This run uses the IHP SG13G2 PDK with a modified .lib file. The gates' delay, capacitance and power values were changed, so the results differ from those of the original IHP SG13G2. The other PDK files (.lef, .gds, wire RC) are unchanged.

`config.mk`:
```
export PLATFORM = ihp-sg13g2
export DESIGN_NAME = cam_capture_pack
export DESIGN_NICKNAME = d
export VERILOG_FILES = /design/src/rtl/cam_capture_pack.sv
export SDC_FILE = /design/constraint.sdc
export NUM_CORES = 1
export LEC_CHECK = 0
export ABC_AREA = 1
export BUFFER_PORTS_ARGS = -buffer_cell sg13g2_buf_2
export CAP_MARGIN = 20
export CORE_MARGIN = 24
export CORE_UTILIZATION = 37
export CTS_BUF_LIST = sg13g2_buf_16
export DETAILED_ROUTE_END_ITERATION = 8
export LIB_FILES = /design/modified/sg13g2_stdcell_typ_1p20V_25C.lib
export MAX_ROUTING_LAYER = Metal4
export PLACE_DENSITY = 0.51
export SLEW_MARGIN = 40
export SYNTH_ARGS = -nofsm -noshare
export SYNTH_HDL_FRONTEND = slang
export SYNTH_SLANG_ARGS = --single-unit
```
`constraint.sdc`:
```
create_clock -name clk -period 2 [get_ports clk]
set_clock_uncertainty 0.05 [all_clocks]
set_input_delay 0.4 -clock clk [delete_from_list [all_inputs] [get_ports clk]]
set_output_delay 0.4 -clock clk [all_outputs]
set_load 0.05 [all_outputs]
```
`src/rtl/cam_capture_pack.sv`:
```
`default_nettype none
// ============================================================================
// Module   : cam_capture_pack
// Purpose  : Camera (DVP-style) capture front end. Frames incoming bytes on
//            vsync/href, assembles multi-byte pixels, drops pixels for
//            horizontal decimation, packs kept bytes into wide words and
//            queues them in a first-word-fall-through FIFO with sof/eol tags.
// Ports    : clk, reset          - clock, synchronous active-high reset
//            enable              - arm capture (looked at in IDLE/WAIT_FRAME)
//            cam_dat/href/vsync  - IO-registered camera inputs
//            m_data/m_sof/m_eol  - FIFO head word and its tags
//            m_valid/m_ready     - output stream handshake
//            overflow            - sticky word-dropped flag, clr_overflow clears
//            frame_count         - completed frames (wraps)
//            line_count          - lines seen in the current frame
// Revision : 1.0 - initial release
// ============================================================================
module cam_capture_pack #(
  parameter int unsigned DATA_WIDTH        = 8,
  parameter int unsigned BYTES_PER_PIXEL   = 2,
  parameter int unsigned WORD_BYTES        = 4,
  parameter int unsigned SUBSAMPLE         = 1,
  parameter int unsigned FIFO_DEPTH        = 4,
  parameter int unsigned VSYNC_ACTIVE_HIGH = 1
) (
  input  logic                             clk,
  input  logic                             reset,
  input  logic                             enable,
  input  logic [DATA_WIDTH-1:0]            cam_dat,
  input  logic                             cam_href,
  input  logic                             cam_vsync,
  output logic [DATA_WIDTH*WORD_BYTES-1:0] m_data,
  output logic                             m_sof,
  output logic                             m_eol,
  output logic                             m_valid,
  input  logic                             m_ready,
  output logic                             overflow,
  input  logic                             clr_overflow,
  output logic [15:0]                      frame_count,
  output logic [15:0]                      line_count
);

  localparam int unsigned WORD_W  = DATA_WIDTH * WORD_BYTES;
  localparam int unsigned ENTRY_W = WORD_W + 2;
  localparam int unsigned CNT_W   = (WORD_BYTES > 1) ? $clog2(WORD_BYTES) : 1;
  localparam int unsigned BIDX_W  = (BYTES_PER_PIXEL > 1) ? $clog2(BYTES_PER_PIXEL) : 1;
  localparam int unsigned AW      = $clog2(FIFO_DEPTH);

  localparam logic [15:0]       C_SUB_MASK      = 16'(SUBSAMPLE - 1);
  localparam logic [CNT_W-1:0]  C_LAST_WORD_B   = CNT_W'(WORD_BYTES - 1);
  localparam logic [BIDX_W-1:0] C_LAST_PIX_B    = BIDX_W'(BYTES_PER_PIXEL - 1);

  typedef enum logic [1:0] {
    ST_IDLE       = 2'd0,
    ST_WAIT_FRAME = 2'd1,
    ST_ACTIVE     = 2'd2
  } state_t;

  // Input stage plus one cycle of history for edge detection
  logic [DATA_WIDTH-1:0] dat_q;
  logic                  href_q, vsync_q, href_prev_q, vsync_prev_q;

  state_t                state_q, state_d;
  logic [BIDX_W-1:0]     byte_idx_q, byte_idx_d;
  logic [15:0]           column_q, column_d;
  logic [WORD_W-1:0]     pack_q, pack_d;
  logic [CNT_W-1:0]      pack_cnt_q, pack_cnt_d;
  logic [WORD_W-1:0]     stage_q, stage_d;
  logic                  stage_v_q, stage_v_d;
  logic                  sof_pending_q, sof_pending_d;
  logic                  overflow_q, overflow_d;
  logic [15:0]           frame_count_q, frame_count_d;
  logic [15:0]           line_count_q, line_count_d;

  logic [ENTRY_W-1:0]    mem_q [FIFO_DEPTH];
  logic [AW:0]           wr_ptr_q, wr_ptr_d, rd_ptr_q, rd_ptr_d;

  logic                  blank_cur, blank_prev, blank_exit, blank_entry;
  logic                  href_rise, href_fall, line_end;
  logic                  push, push_eol, fifo_we, fifo_full, fifo_empty, pop;
  logic [WORD_W-1:0]     push_word, pack_tmp;
  logic [BIDX_W-1:0]     cur_idx;
  logic [15:0]           cur_col;
  logic                  keep;
  logic [ENTRY_W-1:0]    head;

  assign blank_cur   = (VSYNC_ACTIVE_HIGH != 0) ? vsync_q      : ~vsync_q;
  assign blank_prev  = (VSYNC_ACTIVE_HIGH != 0) ? vsync_prev_q : ~vsync_prev_q;
  assign blank_exit  = blank_prev & ~blank_cur;
  assign blank_entry = ~blank_prev & blank_cur;
  assign href_rise   = href_q & ~href_prev_q;
  assign href_fall   = ~href_q & href_prev_q;
  // A frame ending mid-line closes that line in the same cycle
  assign line_end    = href_fall | (blank_entry & href_q);

  assign fifo_empty  = (wr_ptr_q == rd_ptr_q);
  assign fifo_full   = (wr_ptr_q[AW] != rd_ptr_q[AW]) &&
                       (wr_ptr_q[AW-1:0] == rd_ptr_q[AW-1:0]);
  assign pop         = ~fifo_empty & m_ready;
  assign head        = mem_q[rd_ptr_q[AW-1:0]];

  always_comb begin
    state_d       = state_q;
    byte_idx_d    = byte_idx_q;
    column_d      = column_q;
    pack_d        = pack_q;
    pack_cnt_d    = pack_cnt_q;
    stage_d       = stage_q;
    stage_v_d     = stage_v_q;
    sof_pending_d = sof_pending_q;
    overflow_d    = overflow_q;
    frame_count_d = frame_count_q;
    line_count_d  = line_count_q;
    push          = 1'b0;
    push_eol      = 1'b0;
    push_word     = '0;
    pack_tmp      = pack_q;
    cur_idx       = href_rise ? '0 : byte_idx_q;
    cur_col       = href_rise ? 16'd0 : column_q;
    keep          = ((cur_col & C_SUB_MASK) == 16'd0);

    case (state_q)
      ST_IDLE: begin
        if (enable) state_d = ST_WAIT_FRAME;
      end
      ST_WAIT_FRAME: begin
        if (!enable) begin
          state_d = ST_IDLE;
        end else if (blank_exit) begin
          state_d       = ST_ACTIVE;
          line_count_d  = 16'd0;
          sof_pending_d = 1'b1;
          byte_idx_d    = '0;
          column_d      = 16'd0;
          pack_d        = '0;
          pack_cnt_d    = '0;
          stage_v_d     = 1'b0;
        end
      end
      ST_ACTIVE: begin
        if (line_end) begin
          // Staging and a partial pack buffer are never both occupied
          if (stage_v_q) begin
            push      = 1'b1;
            push_eol  = 1'b1;
            push_word = stage_q;
            stage_v_d = 1'b0;
          end else if (pack_cnt_q != '0) begin
            push       = 1'b1;
            push_eol   = 1'b1;
            push_word  = pack_q;   // upper bytes are still zero
            pack_d     = '0;
            pack_cnt_d = '0;
          end
          line_count_d = line_count_q + 16'd1;
        end else if (href_q) begin
          if (cur_idx == C_LAST_PIX_B) begin
            byte_idx_d = '0;
            column_d   = cur_col + 16'd1;
          end else begin
            byte_idx_d = cur_idx + BIDX_W'(1);
            column_d   = cur_col;
          end
          if (keep) begin
            // A further kept byte proves the staged word is not end-of-line
            if (stage_v_q) begin
              push      = 1'b1;
              push_word = stage_q;
              stage_v_d = 1'b0;
            end
            pack_tmp[int'(pack_cnt_q)*DATA_WIDTH +: DATA_WIDTH] = dat_q;
            if (pack_cnt_q == C_LAST_WORD_B) begin
              stage_d    = pack_tmp;
              stage_v_d  = 1'b1;
              pack_d     = '0;
              pack_cnt_d = '0;
            end else begin
              pack_d     = pack_tmp;
              pack_cnt_d = pack_cnt_q + CNT_W'(1);
            end
          end
        end
        if (blank_entry) begin
          frame_count_d = frame_count_q + 16'd1;
          state_d       = enable ? ST_WAIT_FRAME : ST_IDLE;
        end
      end
      default: state_d = ST_IDLE;
    endcase

    // Full is judged before this cycle's pop; a dropped sof word leaves
    // sof_pending set so the next accepted word carries it.
    fifo_we = push & ~fifo_full;
    if (fifo_we) sof_pending_d = 1'b0;
    if (clr_overflow) overflow_d = 1'b0;
    if (push & fifo_full) overflow_d = 1'b1;
    wr_ptr_d = wr_ptr_q + (AW+1)'(fifo_we);
    rd_ptr_d = rd_ptr_q + (AW+1)'(pop);
  end

  always_ff @(posedge clk) begin
    if (reset) begin
      dat_q         <= '0;
      href_q        <= 1'b0;
      vsync_q       <= 1'b0;
      href_prev_q   <= 1'b0;
      vsync_prev_q  <= 1'b0;
      state_q       <= ST_IDLE;
      byte_idx_q    <= '0;
      column_q      <= 16'd0;
      pack_q        <= '0;
      pack_cnt_q    <= '0;
      stage_q       <= '0;
      stage_v_q     <= 1'b0;
      sof_pending_q <= 1'b0;
      overflow_q    <= 1'b0;
      frame_count_q <= 16'd0;
      line_count_q  <= 16'd0;
      wr_ptr_q      <= '0;
      rd_ptr_q      <= '0;
      for (int i = 0; i < int'(FIFO_DEPTH); i++) mem_q[i] <= '0;
    end else begin
      dat_q         <= cam_dat;
      href_q        <= cam_href;
      vsync_q       <= cam_vsync;
      href_prev_q   <= href_q;
      vsync_prev_q  <= vsync_q;
      state_q       <= state_d;
      byte_idx_q    <= byte_idx_d;
      column_q      <= column_d;
      pack_q        <= pack_d;
      pack_cnt_q    <= pack_cnt_d;
      stage_q       <= stage_d;
      stage_v_q     <= stage_v_d;
      sof_pending_q <= sof_pending_d;
      overflow_q    <= overflow_d;
      frame_count_q <= frame_count_d;
      line_count_q  <= line_count_d;
      wr_ptr_q      <= wr_ptr_d;
      rd_ptr_q      <= rd_ptr_d;
      if (fifo_we) mem_q[wr_ptr_q[AW-1:0]] <= {sof_pending_q, push_eol, push_word};
    end
  end

  assign m_valid     = ~fifo_empty;
  assign m_data      = m_valid ? head[WORD_W-1:0] : '0;
  assign m_eol       = m_valid & head[WORD_W];
  assign m_sof       = m_valid & head[WORD_W+1];
  assign overflow    = overflow_q;
  assign frame_count = frame_count_q;
  assign line_count  = line_count_q;

endmodule
`default_nettype wire
```
`ihp-sg13g2_excerpts/config.mk`:
```
# From ihp-sg13g2/config.mk (excerpt)
# A value set with ?= is a default, which the design's own settings replace.
export DONT_USE_CELLS += \
sg13g2_lgcp_1 \
sg13g2_sighold \
sg13g2_slgcp_1 \
sg13g2_dfrbp_2
export MIN_ROUTING_LAYER    ?= Metal2
export MAX_ROUTING_LAYER    ?= Metal5
```
`ihp-sg13g2_excerpts/tech.lef`:
```
# From ihp-sg13g2/lef/sg13g2_tech.lef (excerpt)
LAYER Metal2
  TYPE ROUTING ;
  DIRECTION VERTICAL ;
  PITCH 0.48 ;
  WIDTH 0.20 ;
END Metal2
LAYER Metal3
  TYPE ROUTING ;
  DIRECTION HORIZONTAL ;
  PITCH 0.42 ;
  WIDTH 0.20 ;
END Metal3
LAYER Metal4
  TYPE ROUTING ;
  DIRECTION VERTICAL ;
  PITCH 0.48 ;
  WIDTH 0.20 ;
END Metal4
LAYER Metal5
  TYPE ROUTING ;
  DIRECTION HORIZONTAL ;
  PITCH 0.42 ;
  WIDTH 0.20 ;
END Metal5
# From ihp-sg13g2/lef/sg13g2_stdcell.lef (excerpt)
SITE CoreSite
  CLASS CORE ;
  SIZE 0.48 BY 3.78 ;
END CoreSite
```
`ihp-sg13g2_excerpts/setRC.tcl`:
```
# From ihp-sg13g2/setRC.tcl (excerpt)
# kohm/um and pF/um, for estimates until the routed wires are extracted.
set_layer_rc -layer Metal2 -resistance 2.53519E-03 -capacitance 1.69121E-04
set_layer_rc -layer Metal3 -resistance 1.54329E-03 -capacitance 1.82832E-04
set_layer_rc -layer Metal4 -resistance 6.31424E-04 -capacitance 1.66454E-04
set_layer_rc -layer Metal5 -resistance 6.84051E-04 -capacitance 8.57431E-05
set_wire_rc -signal -resistance 2.07259E-03 -capacitance 1.73072E-04
set_wire_rc -clock -resistance 2.48603E-03 -capacitance 1.44812E-04
```
`ihp-sg13g2_excerpts/modified/cells.lib`:
```
/* Modified .lib (not the original IHP SG13G2 values) */
/* An excerpt, not the whole library; the values are the modified ones that the flow read. It holds,
   for a selection of cell families, the type with the most instances after synthesis of the first
   run. It also covers part of the worst setup path after synthesis of the first run. Delay tables
   are given for some arcs of that path, cut to the rows and columns near its slews and loads. Of an
   arc's conditions, only those that set its delay on the path are kept. The other tables are
   samples, cut to their first index points. Other cells, attributes and tables are omitted. */
/* /design/modified/sg13g2_stdcell_typ_1p20V_25C.lib (modified) */
library (sg13g2_stdcell_typ_1p20V_25C) {
  delay_model : table_lookup;
  capacitive_load_unit (1,pf);
  leakage_power_unit : "1pW";
  time_unit : "1ns";
  voltage_unit : "1V";
  nom_voltage : 1.2;
  power_lut_template (POWER_7x7ds1) {
    variable_1 : input_transition_time;
    variable_2 : total_output_net_capacitance;
  }
  lu_table_template (TIMING_DELAY_7x7ds1) {
    variable_1 : input_net_transition;
    variable_2 : total_output_net_capacitance;
  }
  power_lut_template (passive_POWER_7x1ds1) {
    variable_1 : input_transition_time;
  }
  cell (sg13g2_a21oi_1) {
    area : 9.072;
    cell_leakage_power : 77.8444;
    pin (Y) {
      direction : "output";
      function : "!((A1*A2)+B1)";
      timing () {
        related_pin : "A1";
        timing_sense : negative_unate;
        timing_type : combinational;
        cell_rise (TIMING_DELAY_7x7ds1) {
          index_1 ("0.0186, 0.0966, 0.174");
          index_2 ("0.001, 0.0234");
          values ( \
            "0.0333062, 0.126879", \
            "0.0515799, 0.149925", \
            "0.061583, 0.169301" \
          );
        }
      }
    }
    pin (A1) {
      direction : "input";
      capacitance : 0.00253169;
    }
    pin (A2) {
      direction : "input";
      capacitance : 0.00256157;
    }
    pin (B1) {
      direction : "input";
      capacitance : 0.00241776;
    }
  }
  cell (sg13g2_and2_1) {
    area : 9.072;
    cell_leakage_power : 116.969;
    pin (X) {
      direction : "output";
      function : "(A*B)";
      timing () {
        related_pin : "A";
        timing_sense : positive_unate;
        timing_type : combinational;
        cell_rise (TIMING_DELAY_7x7ds1) {
          index_1 ("0.0186, 0.0966");
          index_2 ("0.001, 0.0234");
          values ( \
            "0.0510491, 0.104013", \
            "0.0758351, 0.129549" \
          );
        }
      }
    }
    pin (A) {
      direction : "input";
      capacitance : 0.0021866;
    }
    pin (B) {
      direction : "input";
      capacitance : 0.00218106;
    }
  }
  cell (sg13g2_buf_1) {
    area : 7.2576;
    cell_leakage_power : 69.4997;
    pin (X) {
      direction : "output";
      function : "A";
      timing () {
        related_pin : "A";
        timing_sense : positive_unate;
        timing_type : combinational;
        cell_rise (TIMING_DELAY_7x7ds1) {
          index_1 ("0.0186, 0.0966, 0.174");
          index_2 ("0.0648, 0.108, 0.18");
          values ( \
            "0.256209, 0.389576, 0.611852", \
            "0.293806, 0.427377, 0.649545", \
            "0.31777, 0.451162, 0.673667" \
          );
        }
      }
    }
    pin (A) {
      direction : "input";
      capacitance : 0.00212759;
    }
  }
  cell (sg13g2_dfrbpq_1) {
    area : 48.9888;
    cell_leakage_power : 469.675;
    pin (Q) {
      direction : "output";
      function : "IQ";
      timing () {
        related_pin : "CLK";
        timing_sense : non_unate;
        timing_type : rising_edge;
        cell_fall (TIMING_DELAY_7x7ds1) {
          index_1 ("0.0186, 0.0966");
          index_2 ("0.001, 0.0234");
          values ( \
            "0.166628, 0.225847", \
            "0.207246, 0.266601" \
          );
        }
      }
    }
    pin (CLK) {
      direction : "input";
      capacitance : 0.00238192;
      internal_power () {
        rise_power (passive_POWER_7x1ds1) {
          index_1 ("0.0186, 0.0966, 0.174");
          values ( \
            "0.00850604, 0.00820859, 0.00822891" \
          );
        }
      }
    }
    pin (D) {
      direction : "input";
      capacitance : 0.00122087;
    }
    pin (RESET_B) {
      direction : "input";
      capacitance : 0.00437453;
    }
    ff (IQ,IQN) {
      clear : "RESET_B'";
      clocked_on : "CLK";
      next_state : "D";
    }
  }
  cell (sg13g2_inv_1) {
    area : 5.4432;
    cell_leakage_power : 44.1022;
    pin (Y) {
      direction : "output";
      function : "!(A)";
      timing () {
        related_pin : "A";
        timing_sense : negative_unate;
        timing_type : combinational;
        cell_rise (TIMING_DELAY_7x7ds1) {
          index_1 ("0.0186, 0.0966");
          index_2 ("0.0234, 0.039, 0.0648");
          values ( \
            "0.0925376, 0.139669, 0.217471", \
            "0.138843, 0.187853, 0.265907" \
          );
        }
      }
    }
    pin (A) {
      direction : "input";
      capacitance : 0.00252336;
    }
  }
  cell (sg13g2_mux2_1) {
    area : 18.144;
    cell_leakage_power : 266.046;
    pin (X) {
      direction : "output";
      function : "(!S*A0)+(S*A1)";
      timing () {
        related_pin : "A0";
        timing_sense : positive_unate;
        timing_type : combinational;
        cell_rise (TIMING_DELAY_7x7ds1) {
          index_1 ("0.0186, 0.0966");
          index_2 ("0.001, 0.0234");
          values ( \
            "0.0715415, 0.135491", \
            "0.103701, 0.167952" \
          );
        }
      }
    }
    pin (A0) {
      direction : "input";
      capacitance : 0.00241908;
    }
    pin (A1) {
      direction : "input";
      capacitance : 0.00250961;
    }
    pin (S) {
      direction : "input";
      capacitance : 0.00439377;
    }
  }
  cell (sg13g2_nand2_1) {
    area : 7.2576;
    cell_leakage_power : 59.3093;
    pin (Y) {
      direction : "output";
      function : "!(A*B)";
      timing () {
        related_pin : "A";
        timing_sense : negative_unate;
        timing_type : combinational;
        cell_rise (TIMING_DELAY_7x7ds1) {
          index_1 ("0.0186, 0.0966");
          index_2 ("0.001, 0.0234");
          values ( \
            "0.016357, 0.0625394", \
            "0.031468, 0.0932494" \
          );
        }
      }
      internal_power () {
        related_pin : "B";
        rise_power (POWER_7x7ds1) {
          index_1 ("0.0186, 0.0966");
          index_2 ("0.001, 0.0234");
          values ( \
            "0.0025895, 0.00278536", \
            "0.00238699, 0.00260465" \
          );
        }
      }
    }
    pin (A) {
      direction : "input";
      capacitance : 0.0032611;
    }
    pin (B) {
      direction : "input";
      capacitance : 0.00336528;
    }
  }
  cell (sg13g2_nor2_1) {
    area : 7.2576;
    cell_leakage_power : 46.4372;
    pin (Y) {
      direction : "output";
      function : "!(A+B)";
      timing () {
        related_pin : "B";
        timing_sense : negative_unate;
        timing_type : combinational;
        cell_fall (TIMING_DELAY_7x7ds1) {
          index_1 ("0.0186, 0.0966");
          index_2 ("0.001, 0.0234");
          values ( \
            "0.0265458, 0.0892261", \
            "0.0522678, 0.144935" \
          );
        }
      }
    }
    pin (A) {
      direction : "input";
      capacitance : 0.00243254;
    }
    pin (B) {
      direction : "input";
      capacitance : 0.00233525;
    }
  }
  cell (sg13g2_o21ai_1) {
    area : 9.072;
    cell_leakage_power : 130.439;
    pin (Y) {
      direction : "output";
      function : "!((A1+A2)*B1)";
      timing () {
        related_pin : "A1";
        timing_sense : negative_unate;
        timing_type : combinational;
        cell_rise (TIMING_DELAY_7x7ds1) {
          index_1 ("0.0186, 0.0966");
          index_2 ("0.001, 0.0234, 0.039");
          values ( \
            "0.0481259, 0.161011, 0.238308", \
            "0.0686508, 0.184343, 0.261844" \
          );
        }
      }
      internal_power () {
        related_pin : "B1";
        rise_power (POWER_7x7ds1) {
          index_1 ("0.0186, 0.0966, 0.174");
          index_2 ("0.001, 0.0234");
          values ( \
            "0.0014327, 0.00186716", \
            "0.00130295, 0.00166749", \
            "0.00142839, 0.00154511" \
          );
        }
      }
    }
    pin (A1) {
      direction : "input";
      capacitance : 0.00367499;
    }
    pin (A2) {
      direction : "input";
      capacitance : 0.00364125;
    }
    pin (B1) {
      direction : "input";
      capacitance : 0.0034985;
    }
  }
  cell (sg13g2_or2_1) {
    area : 9.072;
    cell_leakage_power : 64.3412;
    pin (X) {
      direction : "output";
      function : "(A+B)";
      timing () {
        related_pin : "A";
        timing_sense : positive_unate;
        timing_type : combinational;
        cell_rise (TIMING_DELAY_7x7ds1) {
          index_1 ("0.0186, 0.0966");
          index_2 ("0.001, 0.0234, 0.039");
          values ( \
            "0.0411477, 0.0893089, 0.121015", \
            "0.0682772, 0.11682, 0.148565" \
          );
        }
      }
    }
    pin (A) {
      direction : "input";
      capacitance : 0.00234531;
    }
    pin (B) {
      direction : "input";
      capacitance : 0.00218226;
    }
  }
  cell (sg13g2_tiehi) {
    area : 7.2576;
    cell_leakage_power : 41.8076;
    pin (L_HI) {
      direction : "output";
      function : "1";
    }
  }
  cell (sg13g2_xnor2_1) {
    area : 14.5152;
    cell_leakage_power : 122.703;
    pin (Y) {
      direction : "output";
      function : "!(A^B)";
      timing () {
        related_pin : "B";
        timing_sense : positive_unate;
        timing_type : combinational;
        when : "A";
        cell_fall (TIMING_DELAY_7x7ds1) {
          index_1 ("0.0186, 0.0966, 0.174");
          index_2 ("0.001, 0.0234, 0.039");
          values ( \
            "0.0633071, 0.143607, 0.199595", \
            "0.091483, 0.173906, 0.230087", \
            "0.109778, 0.19322, 0.249381" \
          );
        }
      }
    }
    pin (A) {
      direction : "input";
      capacitance : 0.00416012;
    }
    pin (B) {
      direction : "input";
      capacitance : 0.00376535;
    }
  }
}
```
# results with the modified .lib
---- Yosys cells after proc, flatten, opt, wreduce, memory -nomap -nowiden ----
Memory sizes are Yosys's and may differ from the RTL's. A register that Yosys moved wholly into a read port is not among the register bits.
Index checks and enable logic that the tools add are counted.
operators by class
  reduce and logical (&&, ||, !) cells .... 14
  shifts and indexed selects .............. 2
  add/sub/neg operators ................... 6
  equal/unequal tests ..................... 15
  mux-type cells .......................... 59
  bitwise gates (word level) .............. 16
operator list
  kind                     count
  $mux 32                  14
  $pmux 32 s2              1
  $mux 16                  3
  $mux 34                  1
  $neg 5->34               1
  $reduce_or 34->1         1
  $shift 8x34->32 const A  1
  $shiftx 8x34->32         1
  $add 16x1->16 const B    2
  $bwmux 32                1
  $pmux 16 s2              1
  $mux 2                   13
  $mux 1                   22
  $ne 3x3->1 const B       4
  $reduce_and 4->1         3
  $ne 2x2->1 const B       5
  $and 1x1->1              9
  $add 3x1->3              2
  $not 1->1                6
  $pmux 2 s3               1
  $reduce_and 3->1         2
  $reduce_and 6->1         1
  $reduce_bool 2->1        3
  $eq 2x2->1 const B       2
  12 further kinds         12
storage, ports and cells
  output and inout port bits .............. 68
  memory bits (writable) .................. 136
  register bits ........................... 121
  logic and storage cells ................. 129
  memories kept ........................... 1
memory list
  memory  depth  width  rd ports  clocked after memory_dff  wr ports  RTL line  source
  mem_q   4      34     1         1                         4         75        logic [ENTRY_W-1:0] mem_q [FIFO_DEPTH];

---- Longest topological paths before layout ----
Gate-level depths: netlist of the first run.
  depth in word-level cells ............... 12
  mapped depth ............................ 22
  depth with buffers taken out ............ 17

---- Worst setup path before layout of the first run ----
OpenSTA, ideal clock, no wires.
  path type ............................... register to output
  start ................................... register rd_ptr_q[1]
  end ..................................... output m_data[16]
  path slack .............................. 0.187 ns
  stages on the path, launching flop included .. 10
  arrival time ............................ 1.363 ns
  cells stage by stage .................... dfrbpq_1 buf_1 xnor2_1 nand2_1 nor2_1 buf_1 inv_1 buf_1 nand2b_1 inv_1
between the ends
  cells in the longest elaborated chain, start to end .. 2
RTL lines
  what                      RTL line  source
  start: declaration        76        logic [AW:0] wr_ptr_q, wr_ptr_d, rd_ptr_q, rd_ptr_d;
  start signal: assignment  240       rd_ptr_q <= rd_ptr_d;
  $eq 3x3->1                96        assign fifo_empty = (wr_ptr_q == rd_ptr_q);
  $mux 32                   246       assign m_data = m_valid ? head[WORD_W-1:0] : '0;
  end: declaration          32        output logic [DATA_WIDTH*WORD_BYTES-1:0] m_data,
No other way between the ends.

---- Final worst setup path of the first run ----
  start ................................... register rd_ptr_q[1]
  end ..................................... output m_data[21]
Same word-level chain as after synthesis.

---- The excerpt's cells in the synthesized netlist of the first run ----
cells by type
  cell type         count  total area (µm²)
  inv_1             285    1551.3
  nand2_1           282    2046.6
  o21ai_1           270    2449.4
  dfrbpq_1          257    12590.1
  a21oi_1           112    1016.1
  buf_1             54     391.9
  nor2_1            44     319.3
  and2_1            12     108.9
  mux2_1            6      108.9
  xnor2_1           3      43.5
  or2_1             2      18.1
  tiehi             1      7.3
  other types (23)  260    2882.2
  total             1588   23533.7

---- Slew, load and delay along the worst setup path after synthesis of the first run ----
OpenSTA, ideal clock, no wires.
start of the path
  path type ............................... register to output
  launch clock arrival .................... 0.0000 ns
arcs
  cell type  timing arc  transitions   input slew (ns)  output load (pF)  cell delay (ns)  output arrival (ns)
  dfrbpq_1   CLK -> Q    rise -> fall  0.0000           0.0021            0.1598           0.1598
  buf_1      A -> X      fall -> fall  0.0191           0.0261            0.1268           0.2866
  xnor2_1    B -> Y      fall -> fall  0.0976           0.0065            0.1120           0.3986
  nand2_1    A -> Y      fall -> rise  0.0554           0.0024            0.0268           0.4254
  nor2_1     B -> Y      rise -> fall  0.0221           0.0021            0.0308           0.4562
  buf_1      A -> X      fall -> fall  0.0260           0.0220            0.1194           0.5756
  inv_1      A -> Y      fall -> rise  0.0840           0.0306            0.1538           0.7294
  buf_1      A -> X      rise -> rise  0.1478           0.0820            0.3628           1.0922
  nand2b_1   B -> Y      rise -> fall  0.3778           0.0025            0.0783           1.1705
  inv_1      A -> Y      fall -> rise  0.0510           0.0500            0.1929           1.3634
end of the path
  arrival time ............................ 1.3634 ns
  required time ........................... 1.5500 ns
  path slack .............................. 0.1866 ns

# results with the modified .lib
==> summary.md, run 1 <==
| Metric | Value |
|---|---|
| Final period utilization | 0.9338 |
| CTS tree | built |
| Die Wd | between 300 and 400 um |
| Share of cells above drive strength 1 | 0.1018 |
| Setup TNS | 0 ps |
| Worst endpoint required time | roughly 1600 ps |
| Initial antenna violation count | 0 |
| Mapped Avg Cell Area | between 10 and 15 sq um |
| GR Layer Usage Metal4 | 0 |
| Cell Area, Synth | roughly 24,000 sq um |
| Area after DPL | around 26,000 sq um |
| Most common cell after layout, fill and taps aside | inv_1 |
| # Taps | 0 |
| RSZ-0062 raised after global routing | false |
| Sw frac | 0.1406 |
| Hold slack | around 210 ps |
| Crit path DAT | approximately 1400 ps |
| GR Util Metal2 | 0.1644 |
| Final hold violation count | 0 |
| Post-CTS Setup Inserts | 0 |
| CTS sink cnt | between 200 and 300 |
| Post-layout minimum cycle time | between 1500 and 2000 ps |
| Post-synthesis sequential area ratio | 0.5350 |
| Area growth, synth to finish | 22.47% |
| Vias | ~11,000 |
| Remaining global-route overflow | 0 |
| Hold Crit Class | in2reg |
| Cell count after synthesis | about 1,600 |
| # IOs | 83 |
| DP HPWL | around 37,000 um |
| Vias in the first global route | approximately 11,000 |
| Yosys cell types | 35 |
| Comb power frac | 0.018 |
| # setup viols final | 0 |
| CTS clk-pin slew, worst paths | approximately 30 ps |
| Total power after layout | about 12,000 uW |
| ANT nets after route | 0 |
| Kind of critical path | reg2out |
| Htree depth | 3 |
| Hold Crit Depth | 3 |
| Hold_buf cts | 0 |
| Drt pass-1 iters | 4 |
| Largest net degree at the start of global routing | 9 |
| Residual DRC | 0 |
| IO Port Bufs | a little over 80 |
| P_sw | about 1700 uW |
| Status | finished clean |
| Pins over their slew limit | 0 |
| Static Leak | between 1.5 and 2 uW |
| Ys flop type | dfrbpq_1 |
| Crit. End Element | primary output |
| Max FO, Critical Path | 8 |
| Starting Density | 0.3743 |
| Core Area | 62,870 sq um |
| Avg WL per Cell | between 20 and 25 um |
| Via/cell ratio | roughly 5.2 |
| Final nets | approximately 2,000 |
| Max frequency | between 500 and 600 MHz |
| Slew Limit Headroom | 0.9001 |
| Worst Tran Pin Value | 250.6 ps |
| Max-fanout violation count | 0 |
| Root buf cell | buf_16 |
| Final instance area | slightly below 30,000 sq um |
| Pwr Density | 424.8 nW/um^2 |
| First-pass GRT wire length | 73,940 um |
| Maximum vdd drop | about 12 mV |
| Clk buf depth | 3 |
| Die area | roughly 90,000 sq um |
| Reg2Reg Depth | 12 |
| Sequential power share | 0.440 |
| Height of the die | 300.2 um |
| Clk pwr share | 0.542 |
| Gr usage total | 0.09611 |
| Site Rows | 66 |
| Final WL | 47,470 um |
| GRT busiest layer | Metal2 |
| Metal3 GRT Util | 0.1181 |
| Worst-Skew Late Latency | 290 ps |
| Dpl ws | around 93 ps |
| Yosys Warn Count | 1 |
| ANT cells | 0 |
| Placer Congestion | around 0.6 |
| Worst setup SP type | register |
| TritonCTS Buffers | between 40 and 50 |
| Max-Cap Viols | 0 |
| First DRT Iteration DRCs | between 300 and 400 |
| Yosys reg bits | roughly 260 |
| Int Power | 10,520 uW |
| Commonest non-fill, non-tap cells in the layout | 283 x inv_1, 282 x nand2_1, 270 x o21ai_1, 257 x dfrbpq_1, 257 x tiehi |
| Final setup margin | about 130 ps |
-- per-layer routing --
layer / wire length, um / vias up
Metal1: - / 5883
Metal2: 24710 / 4634
Metal3: 22120 / 103
Metal4: 640 / 0
Metal5: 0 / -
-- flip-flops by register name, indices dropped and copies added (netlist names) --
| register | count |
|---|---|
| mem_q | 136 |
| pack_q | 32 |
| stage_q | 32 |
| frame_count | 16 |
| line_count | 16 |
| dat_q | 8 |
| rd_ptr_q | 3 |
| wr_ptr_q | 3 |
| pack_cnt_q | 2 |
| state_q | 2 |
| blank_cur | 1 |
| blank_prev | 1 |
| href_prev_q | 1 |
| href_q | 1 |
| overflow | 1 |
| sof_pending_q | 1 |
| stage_v_q | 1 |
-- power groups by stage --
stage / logic, uW / clock network, uW / registers [uW]
after floorplan: 165 / 0 / 5430
after global placement: 214 / 0 / 5440
after detailed placement: 216 / 0 / 5440
after CTS: 216 / 6720 / 5390
after global routing: 252 / 6920 / 5390
final: 221 / 6630 / 5390
-- critical path, cell delays in order (launching register included) --
cell	delay [ps]
dfrbpq_1	210
buf_2	190
buf_2	180
buf_2	160
o21ai_1	60
a21o_1	80
a21o_1	70
inv_1	30
buf_2	160
-- per-stage QoR --
| step | std cells | utilization |
|---|---|---|
| 6_report | 2033 | 0.4584 |
| 3_5_place_dp | 1982 | 0.4213 |
| 3_3_place_gp | 1982 | 0.4213 |
| 2_1_floorplan | 1844 | - |
| 5_1_grt | 2033 | 0.4584 |
| 4_1_cts | 2033 | 0.4578 |
-- synthesized netlist by cell type (24+ instances only) --
master	instances	share of area
buf_2	28	0.011
nand3_1	49	0.019
nand2b_1	35	0.013
nand2_1	282	0.087
a21oi_1	112	0.043
o21ai_1	270	0.10
a21o_1	42	0.023
a22oi_1	24	0.011
nor2_1	44	0.014
dfrbpq_1	257	0.53
buf_1	54	0.017
inv_1	285	0.066
-- kinds of logic (layout without fill, tap and decap cells) --
kind of cell | after synthesis | after routing | share of synthesized area
AND/OR/NAND/NOR | 481 | 481 | 0.1633
AO/OA/AOI/OAI | 451 | 451 | 0.1828
buffers and inverters | 389 | 578 | 0.1121
flip-flops | 257 | 257 | 0.5350
multiplexers | 6 | 6 | 0.004626
XOR/XNOR | 3 | 3 | 0.001850
other | 1 | 257 | 0.0003084
-- layout make-up --
cell class,instances,area (sq um)
fill,3928,34050
tie,257,1865
multi-input combinational,941,8299
clock buffer,50,2268
inverter,294,1675
timing repair buffer,233,2119
sequential,257,12590
clock inverter,1,5.443
-- timing repair --
| action | 4_1_cts | 5_1_grt |
|---|---|---|
| setup endpoints to repair | 33 | 33 |
| pin swaps | 0 | 0 |
| gates resized for setup | 10 | 11 |
-- worst paths after layout --
kind                  from      endpoint  slack [ps]
min reg2reg   mem_q[0][23]  mem_q[0][23]         230
max reg2reg  pack_cnt_q[0]   mem_q[3][0]         240
min             cam_dat[4]      dat_q[4]         210
max            rd_ptr_q[1]    m_data[21]         130
No activity file was read; power rests on OpenSTA's default activity.
==> run 2: changes to the inputs <==
--- a/config.mk
+++ b/config.mk
@@ -6,15 +6,15 @@
 export NUM_CORES = 1
 export LEC_CHECK = 0
 export ABC_AREA = 1
-export BUFFER_PORTS_ARGS = -buffer_cell sg13g2_buf_2
 export CAP_MARGIN = 20
 export CORE_MARGIN = 24
 export CORE_UTILIZATION = 37
 export CTS_BUF_LIST = sg13g2_buf_16
 export DETAILED_ROUTE_END_ITERATION = 8
+export DONT_BUFFER_PORTS = 1
 export LIB_FILES = /design/modified/sg13g2_stdcell_typ_1p20V_25C.lib
 export MAX_ROUTING_LAYER = Metal4
-export PLACE_DENSITY = 0.51
+export PLACE_DENSITY = 0.5
 export SLEW_MARGIN = 40
 export SYNTH_ARGS = -nofsm -noshare
 export SYNTH_HDL_FRONTEND = slang
# results with the modified .lib
==> run 2 against run 1 <==
Register-to-register slack better by 20 ps. Maximum frequency is 1.4% higher. Clock power hardly changed. Sequential cell count stayed put. Non-clock buffer count is 50 lower. Largest power group unchanged.
==> summary.md, run 2 (synthesis gave the netlist of run 1 again) <==
| Metric | Value |
|---|---|
| Share of cells above drive strength 1 | 0.07716 |
| Metal2 WL | roughly 24,000 um |
| Height of the die | 300.2 um |
| Vias in the first global route | roughly 11,000 |
| Worst endpoint required time | between 1500 and 2000 ps |
| GRT busiest layer | Metal2 |
| CTS tree | built |
| Post-CTS Setup Inserts | 0 |
| Site Rows | between 60 and 70 |
| Hold Crit Class | in2reg |
| Fin cells | between 1,500 and 2,000 |
| GR Util Metal2 | 0.1593 |
| Worst setup SP type | register |
| Setup TNS | 0 ps |
| Slew Limit Headroom | 0.8678 |
| Crit. End Element | primary output |
| Hold_buf cts | 0 |
| Avg WL per Cell | ~24 um |
| Pwr Density | around 430 nW/um^2 |
| # Taps | 0 |
| Clk buf depth | 3 |
| Initial antenna violation count | 0 |
| Metal3 GRT Util | 0.1196 |
| ANT cells | 0 |
| Root buf cell | buf_16 |
| First DRT Iteration DRCs | 347 |
| Maximum vdd drop | approximately 23 mV |
| Gr usage total | 0.09513 |
| Via/cell ratio | roughly 5.3 |
| Status | finished clean |
| Final instance area | 28,740 sq um |
| Max frequency | 542.9 MHz |
| Pins over their slew limit | 0 |
| Post-layout minimum cycle time | about 1800 ps |
| Largest regs | mem_q x136, pack_q x32, stage_q x32 |
| # IOs | 83 |
| Core Area | between 60,000 and 70,000 sq um |
| Max-Cap Viols | 0 |
| Worst-Skew Late Latency | between 200 and 300 ps |
| Static Leak | approximately 1.6 uW |
| Placer Congestion | between 0.5 and 0.6 |
| Routed wl Metal3 | ~22,000 um |
| Post-Place Cells | slightly below 2,000 |
| RSZ-0062 raised after global routing | false |
| Most common cell after layout, fill and taps aside | inv_1 |
| Total power after layout | between 10,000 and 15,000 uW |
| Die area | between 90,000 and 100,000 sq um |
| Crit path DAT | 1390 ps |
| Vias | around 10,000 |
| ANT nets after route | 0 |
| First-pass GRT wire length | roughly 74,000 um |
| Kind of critical path | reg2out |
| Setup slack, reg-to-reg | 260 ps |
| # setup viols final | 0 |
| Drt pass-1 iters | 4 |
| Starting Density | 0.3743 |
| Fin util | 0.4572 |
| Area growth, synth to finish | 22.13% |
| DP HPWL | 36,600 um |
| Max FO, Critical Path | 8 |
| Max FFs per register | 136 |
| Max-fanout violation count | 0 |
| Htree depth | 3 |
| Final period utilization | 0.9210 |
| Final WL | between 40,000 and 50,000 um |
| Remaining global-route overflow | 0 |
| CTS clk-pin slew, worst paths | about 30 ps |
| GR Layer Usage Metal4 | 0 |
| Commonest non-fill, non-tap cells in the layout | 285 x inv_1, 282 x nand2_1, 270 x o21ai_1, 257 x tiehi, 255 x dfrbpq_1 |
| Largest net degree at the start of global routing | 39 |
| IO Port Bufs | 0 |
| Final hold violation count | 0 |
| CTS sink cnt | roughly 260 |
| Metal4 routed WL | 796 um |
| TritonCTS Buffers | 42 |
| Residual DRC | 0 |
| Die Wd | 300.2 um |
| Final nets | roughly 2,000 |
| Worst Tran Pin Value | between 300 and 400 ps |
| Area after DPL | between 20,000 and 30,000 sq um |
| Top reg by flops | mem_q |
==> run 2: changes by cell type in the layout (fill, tap and decap cells not counted), moves of 2 or more <==
cell | previous run | this run
buf_1 | 113 | 118
buf_2 | 102 | 22
buf_4 | 8 | 4
buf_8 | 9 | 39
dfrbpq_1 | 257 | 255
dfrbpq_2 | 0 | 2
inv_1 | 283 | 285
inv_2 | 6 | 3
==> run 2: metrics by stage <==
| step | setup WS (ps) | hold WS, ps |
|---|---|---|
| 5_1_grt | 10.93 | 81.83 |
| 6_report | 158.1 | 112.9 |
| 3_3_place_gp | 241.3 | 217.7 |
| 4_1_cts | -27.14 | 90.67 |
| 3_5_place_dp | 249.6 | 221.8 |
| 2_1_floorplan | 186.6 | 209.7 |
==> run 2: per-layer routing <==
layer	vias up	share of wire
Metal1	5773	-
Metal2	4548	0.52
Metal5	-	0
Metal3	100	0.47
Metal4	0	0.017
==> run 2: path summary, 6_finish.rpt <==
path                              startpoint      endpoint  depth (start not counted)
worst min-delay path                   reset      overflow                          1
worst min register to register  mem_q[1][22]  mem_q[1][22]                          2
worst max-delay path             rd_ptr_q[1]    m_data[28]                          8
worst max register to register    state_q[0]  mem_q[0][15]                         14
==> run 2: repair_timing <==
action                                  CTS  global route
gates cloned                              0             0
hold endpoints to repair                  0             0
gates resized for setup                   6            12
endpoints found under the setup margin   26            31
==> run 2: worst max-delay path, cell delays in order (launching register included) <==
cell	delay, ps
dfrbpq_2	250
buf_2	140
buf_1	160
buf_2	180
o21ai_1	60
a21o_1	80
a21o_1	70
inv_1	50
buf_8	100
==> run 2: cell type report <==
type                       count  area (sq um)
clock buffer                  50          2268
clock inverter                 1         5.443
fill                        3904         34130
inverter                     294          1675
multi-input combinational    941          8303
sequential                   257         12590
tie                          257          1865
timing repair buffer         183          2034
==> run 2: power breakdown <==
part	total, uW	internal (uW)	switching [uW]
clock	6650	5080	1570
combinational	192	51.1	141
sequential	5390	5370	14.0
total	12200	10500	1720
==> run 3: changes to the inputs <==
--- a/config.mk
+++ b/config.mk
@@ -5,7 +5,6 @@
 export SDC_FILE = /design/constraint.sdc
 export NUM_CORES = 1
 export LEC_CHECK = 0
-export ABC_AREA = 1
 export CAP_MARGIN = 20
 export CORE_MARGIN = 24
 export CORE_UTILIZATION = 37
# results with the modified .lib
==> run 3 against run 2 <==
Hold slack hardly changed. Wire length is 4.1% lower. Sequential cell count stayed put. Area after synthesis is 0.42% higher. Critical endpoint unchanged.
==> summary.md, run 3 <==
| Metric | Value |
|---|---|
| Kind of critical path | reg2out |
| Hold Crit Depth | 1 |
| Reg2Reg Depth | 7 |
| Vias | around 9,400 |
| Hold Crit Class | in2reg |
| First DRT Iteration DRCs | 408 |
| CTS sink cnt | roughly 260 |
| Metal2 WL | between 20,000 and 25,000 um |
| Area occupied by multi-input gates | 9364 sq um |
| ANT cells | 0 |
| Pins over their slew limit | 0 |
| Gr usage total | 0.09051 |
| ANT nets after route | 0 |
| Max FFs per register | 136 |
| Slew Limit Headroom | 0.8016 |
| Synth cell count leaders | 257 x dfrbpq_1, 133 x nand3_1, 112 x o21ai_1, 78 x and2_1, 75 x nor2_1 |
| Commonest non-fill, non-tap cells in the layout | 257 x dfrbpq_1, 257 x tiehi, 133 x nand3_1, 122 x buf_1, 112 x o21ai_1 |
| Final nets | ~1,600 |
| # setup viols final | 0 |
| CTS clk-pin slew, worst paths | 30 ps |
| Max frequency | 545.5 MHz |
| Cell count after synthesis | ~1,200 |
| Routed wl Metal3 | between 20,000 and 25,000 um |
| Largest net degree at the start of global routing | approximately 110 |
| Htree depth | 3 |
| Ys flop type | dfrbpq_1 |
| Max-fanout violation count | 0 |
| First-pass GRT wire length | approximately 70,000 um |
| Maximum vdd drop | 7.764 mV |
| Post-synthesis sequential area ratio | 0.5327 |
| Height of the die | 300.7 um |
| Metal4 routed WL | ~650 um |
| Final WL | roughly 45,000 um |
| Yosys reg bits | between 200 and 300 |
| Placer Congestion | 0.5768 |
| Dpl ws | 313.1 ps |
| Worst Tran Pin Value | 497.4 ps |
| Via/cell ratio | about 6 |
| Final setup margin | approximately 170 ps |
| Worst-Skew Late Latency | 300 ps |
| Status | finished clean |
| Synth top area share | 0.5327 |
| Max layer used | Metal4 |
| Clk buf depth | 3 |
| Core Area | about 63,000 sq um |
| Max FO, Critical Path | 8 |
| RSZ-0062 raised after global routing | false |
| Root buf cell | buf_16 |
| Mapped Avg Cell Area | around 19 sq um |
| Worst endpoint required time | 1550 ps |
| Die Wd | 300.7 um |
| DP HPWL | approximately 34,000 um |
| Setup TNS | 0 ps |
| Yosys cell types | 37 |
| Top reg by flops | mem_q |
| Crit. End Element | primary output |
| Drt pass-1 iters | 4 |
| Initial antenna violation count | 0 |
| Final period utilization | 0.9166 |
| Synth area leader | dfrbpq_1 |
| Reg area | about 13,000 sq um |
| Final instance area | about 27,000 sq um |
| # IOs | 83 |
| CTS tree | built |
| Site Rows | 66 |
| Avg WL per Cell | 28.46 um |
| Starting Density | 0.3752 |
| Final hold violation count | 0 |
| Residual DRC | 0 |
| Share of cells above drive strength 1 | 0.07532 |
| Vias in the first global route | 10,070 |
| Max-Cap Viols | 0 |
| Post-CTS Setup Inserts | 0 |
| Worst setup SP type | register |
| Largest regs | mem_q x136, pack_q x32, stage_q x32 |
| Area growth, synth to finish | 16.10% |
| Static Leak | ~1.7 uW |
| Remaining global-route overflow | 0 |
| Post-layout minimum cycle time | roughly 1800 ps |
| Count leader, synth | dfrbpq_1 |
| Cell Area, Synth | about 24,000 sq um |
| IO Port Bufs | 0 |
| Yosys Warn Count | 1 |
| Area contributors post-synth | dfrbpq_1 53%, mux4_1 5.5%, nand3_1 5.1% |
| Fillers | 3,742 |
| Crit path DAT | between 1000 and 1500 ps |
| TritonCTS Buffers | 42 |
| Area after DPL | 25,150 sq um |
| Die area | around 90,000 sq um |
| # Taps | 0 |
| Pwr Density | 443.6 nW/um^2 |
==> run 3: cell count changes in the layout (fill, tap and decap cells not counted), sizes merged, moves of 66 or more <==
cell,delta
nand2,-234
and2,+66
inv,-279
o21ai,-158
nand3,+84
a21oi,-79
==> run 3: critical path, cell delays in order, from the launching register on <==
cell,delay (ps)
dfrbpq_1,210
buf_2,190
buf_1,140
buf_1,200
mux4_1,190
and2_1,160
==> run 3: layout make-up <==
cell class                 instances  share of cell area
sequential                       257              0.4588
multi-input combinational        847              0.3413
clock buffer                      50             0.08266
tie                              257             0.06798
timing repair buffer             153             0.04602
inverter                          15            0.003042
clock inverter                     1           0.0001984
==> run 3: through the flow <==
step	util	hold slack (ps)	std cells	total power (uW)
final	0.4356	112.6	1580	12170
after global routing	0.4356	108.9	1580	12470
after CTS	0.4354	101.6	1580	12240
after detailed placement	0.3993	220.5	1529	5563
after global placement	0.3993	216.1	1529	5561
after floorplan	-	208.8	1502	5553
==> run 3: logic make-up (layout without fill, tap and decap cells) <==
kind of cell / after synthesis / in the layout / share of synthesized area
compound gates: 222 / 222 / 0.09668
xor+xnor: 31 / 31 / 0.01904
buf+inv: 141 / 219 / 0.07079
flops: 257 / 257 / 0.5327
mux: 47 / 47 / 0.06480
other cells: 1 / 257 / 0.0003071
simple gates: 547 / 547 / 0.2157
==> run 3: where the power goes <==
group / internal, uW / switching (uW) / total, uW
logic: 31.0 / 106 / 137
registers: 5370 / 15.1 / 5380
clock network: 5080 / 1570 / 6650
==> run 3: path summary, 6_finish.rpt <==
kind | startpoint | endpoint | slack (ps)
worst max-delay path | rd_ptr_q[1] | m_data[28] | 170
worst min-delay path | reset | overflow | 110
worst max register to register | stage_v_q | mem_q[0][21] | 280
worst min register to register | mem_q[0][15] | mem_q[0][15] | 230
==> run 3: what timing repair did <==
item | CTS | global route
cloned | 0 | 0
setup endpoints to repair | 4 | 9
gates resized for setup | 1 | 2
hold buffers | 0 | 0
==> run 3: routing by layer <==
metal,vias up,global-route usage
Metal4,0,0
Metal5,-,-
Metal3,65,0.1182
Metal2,4292,0.1461
Metal1,5082,-
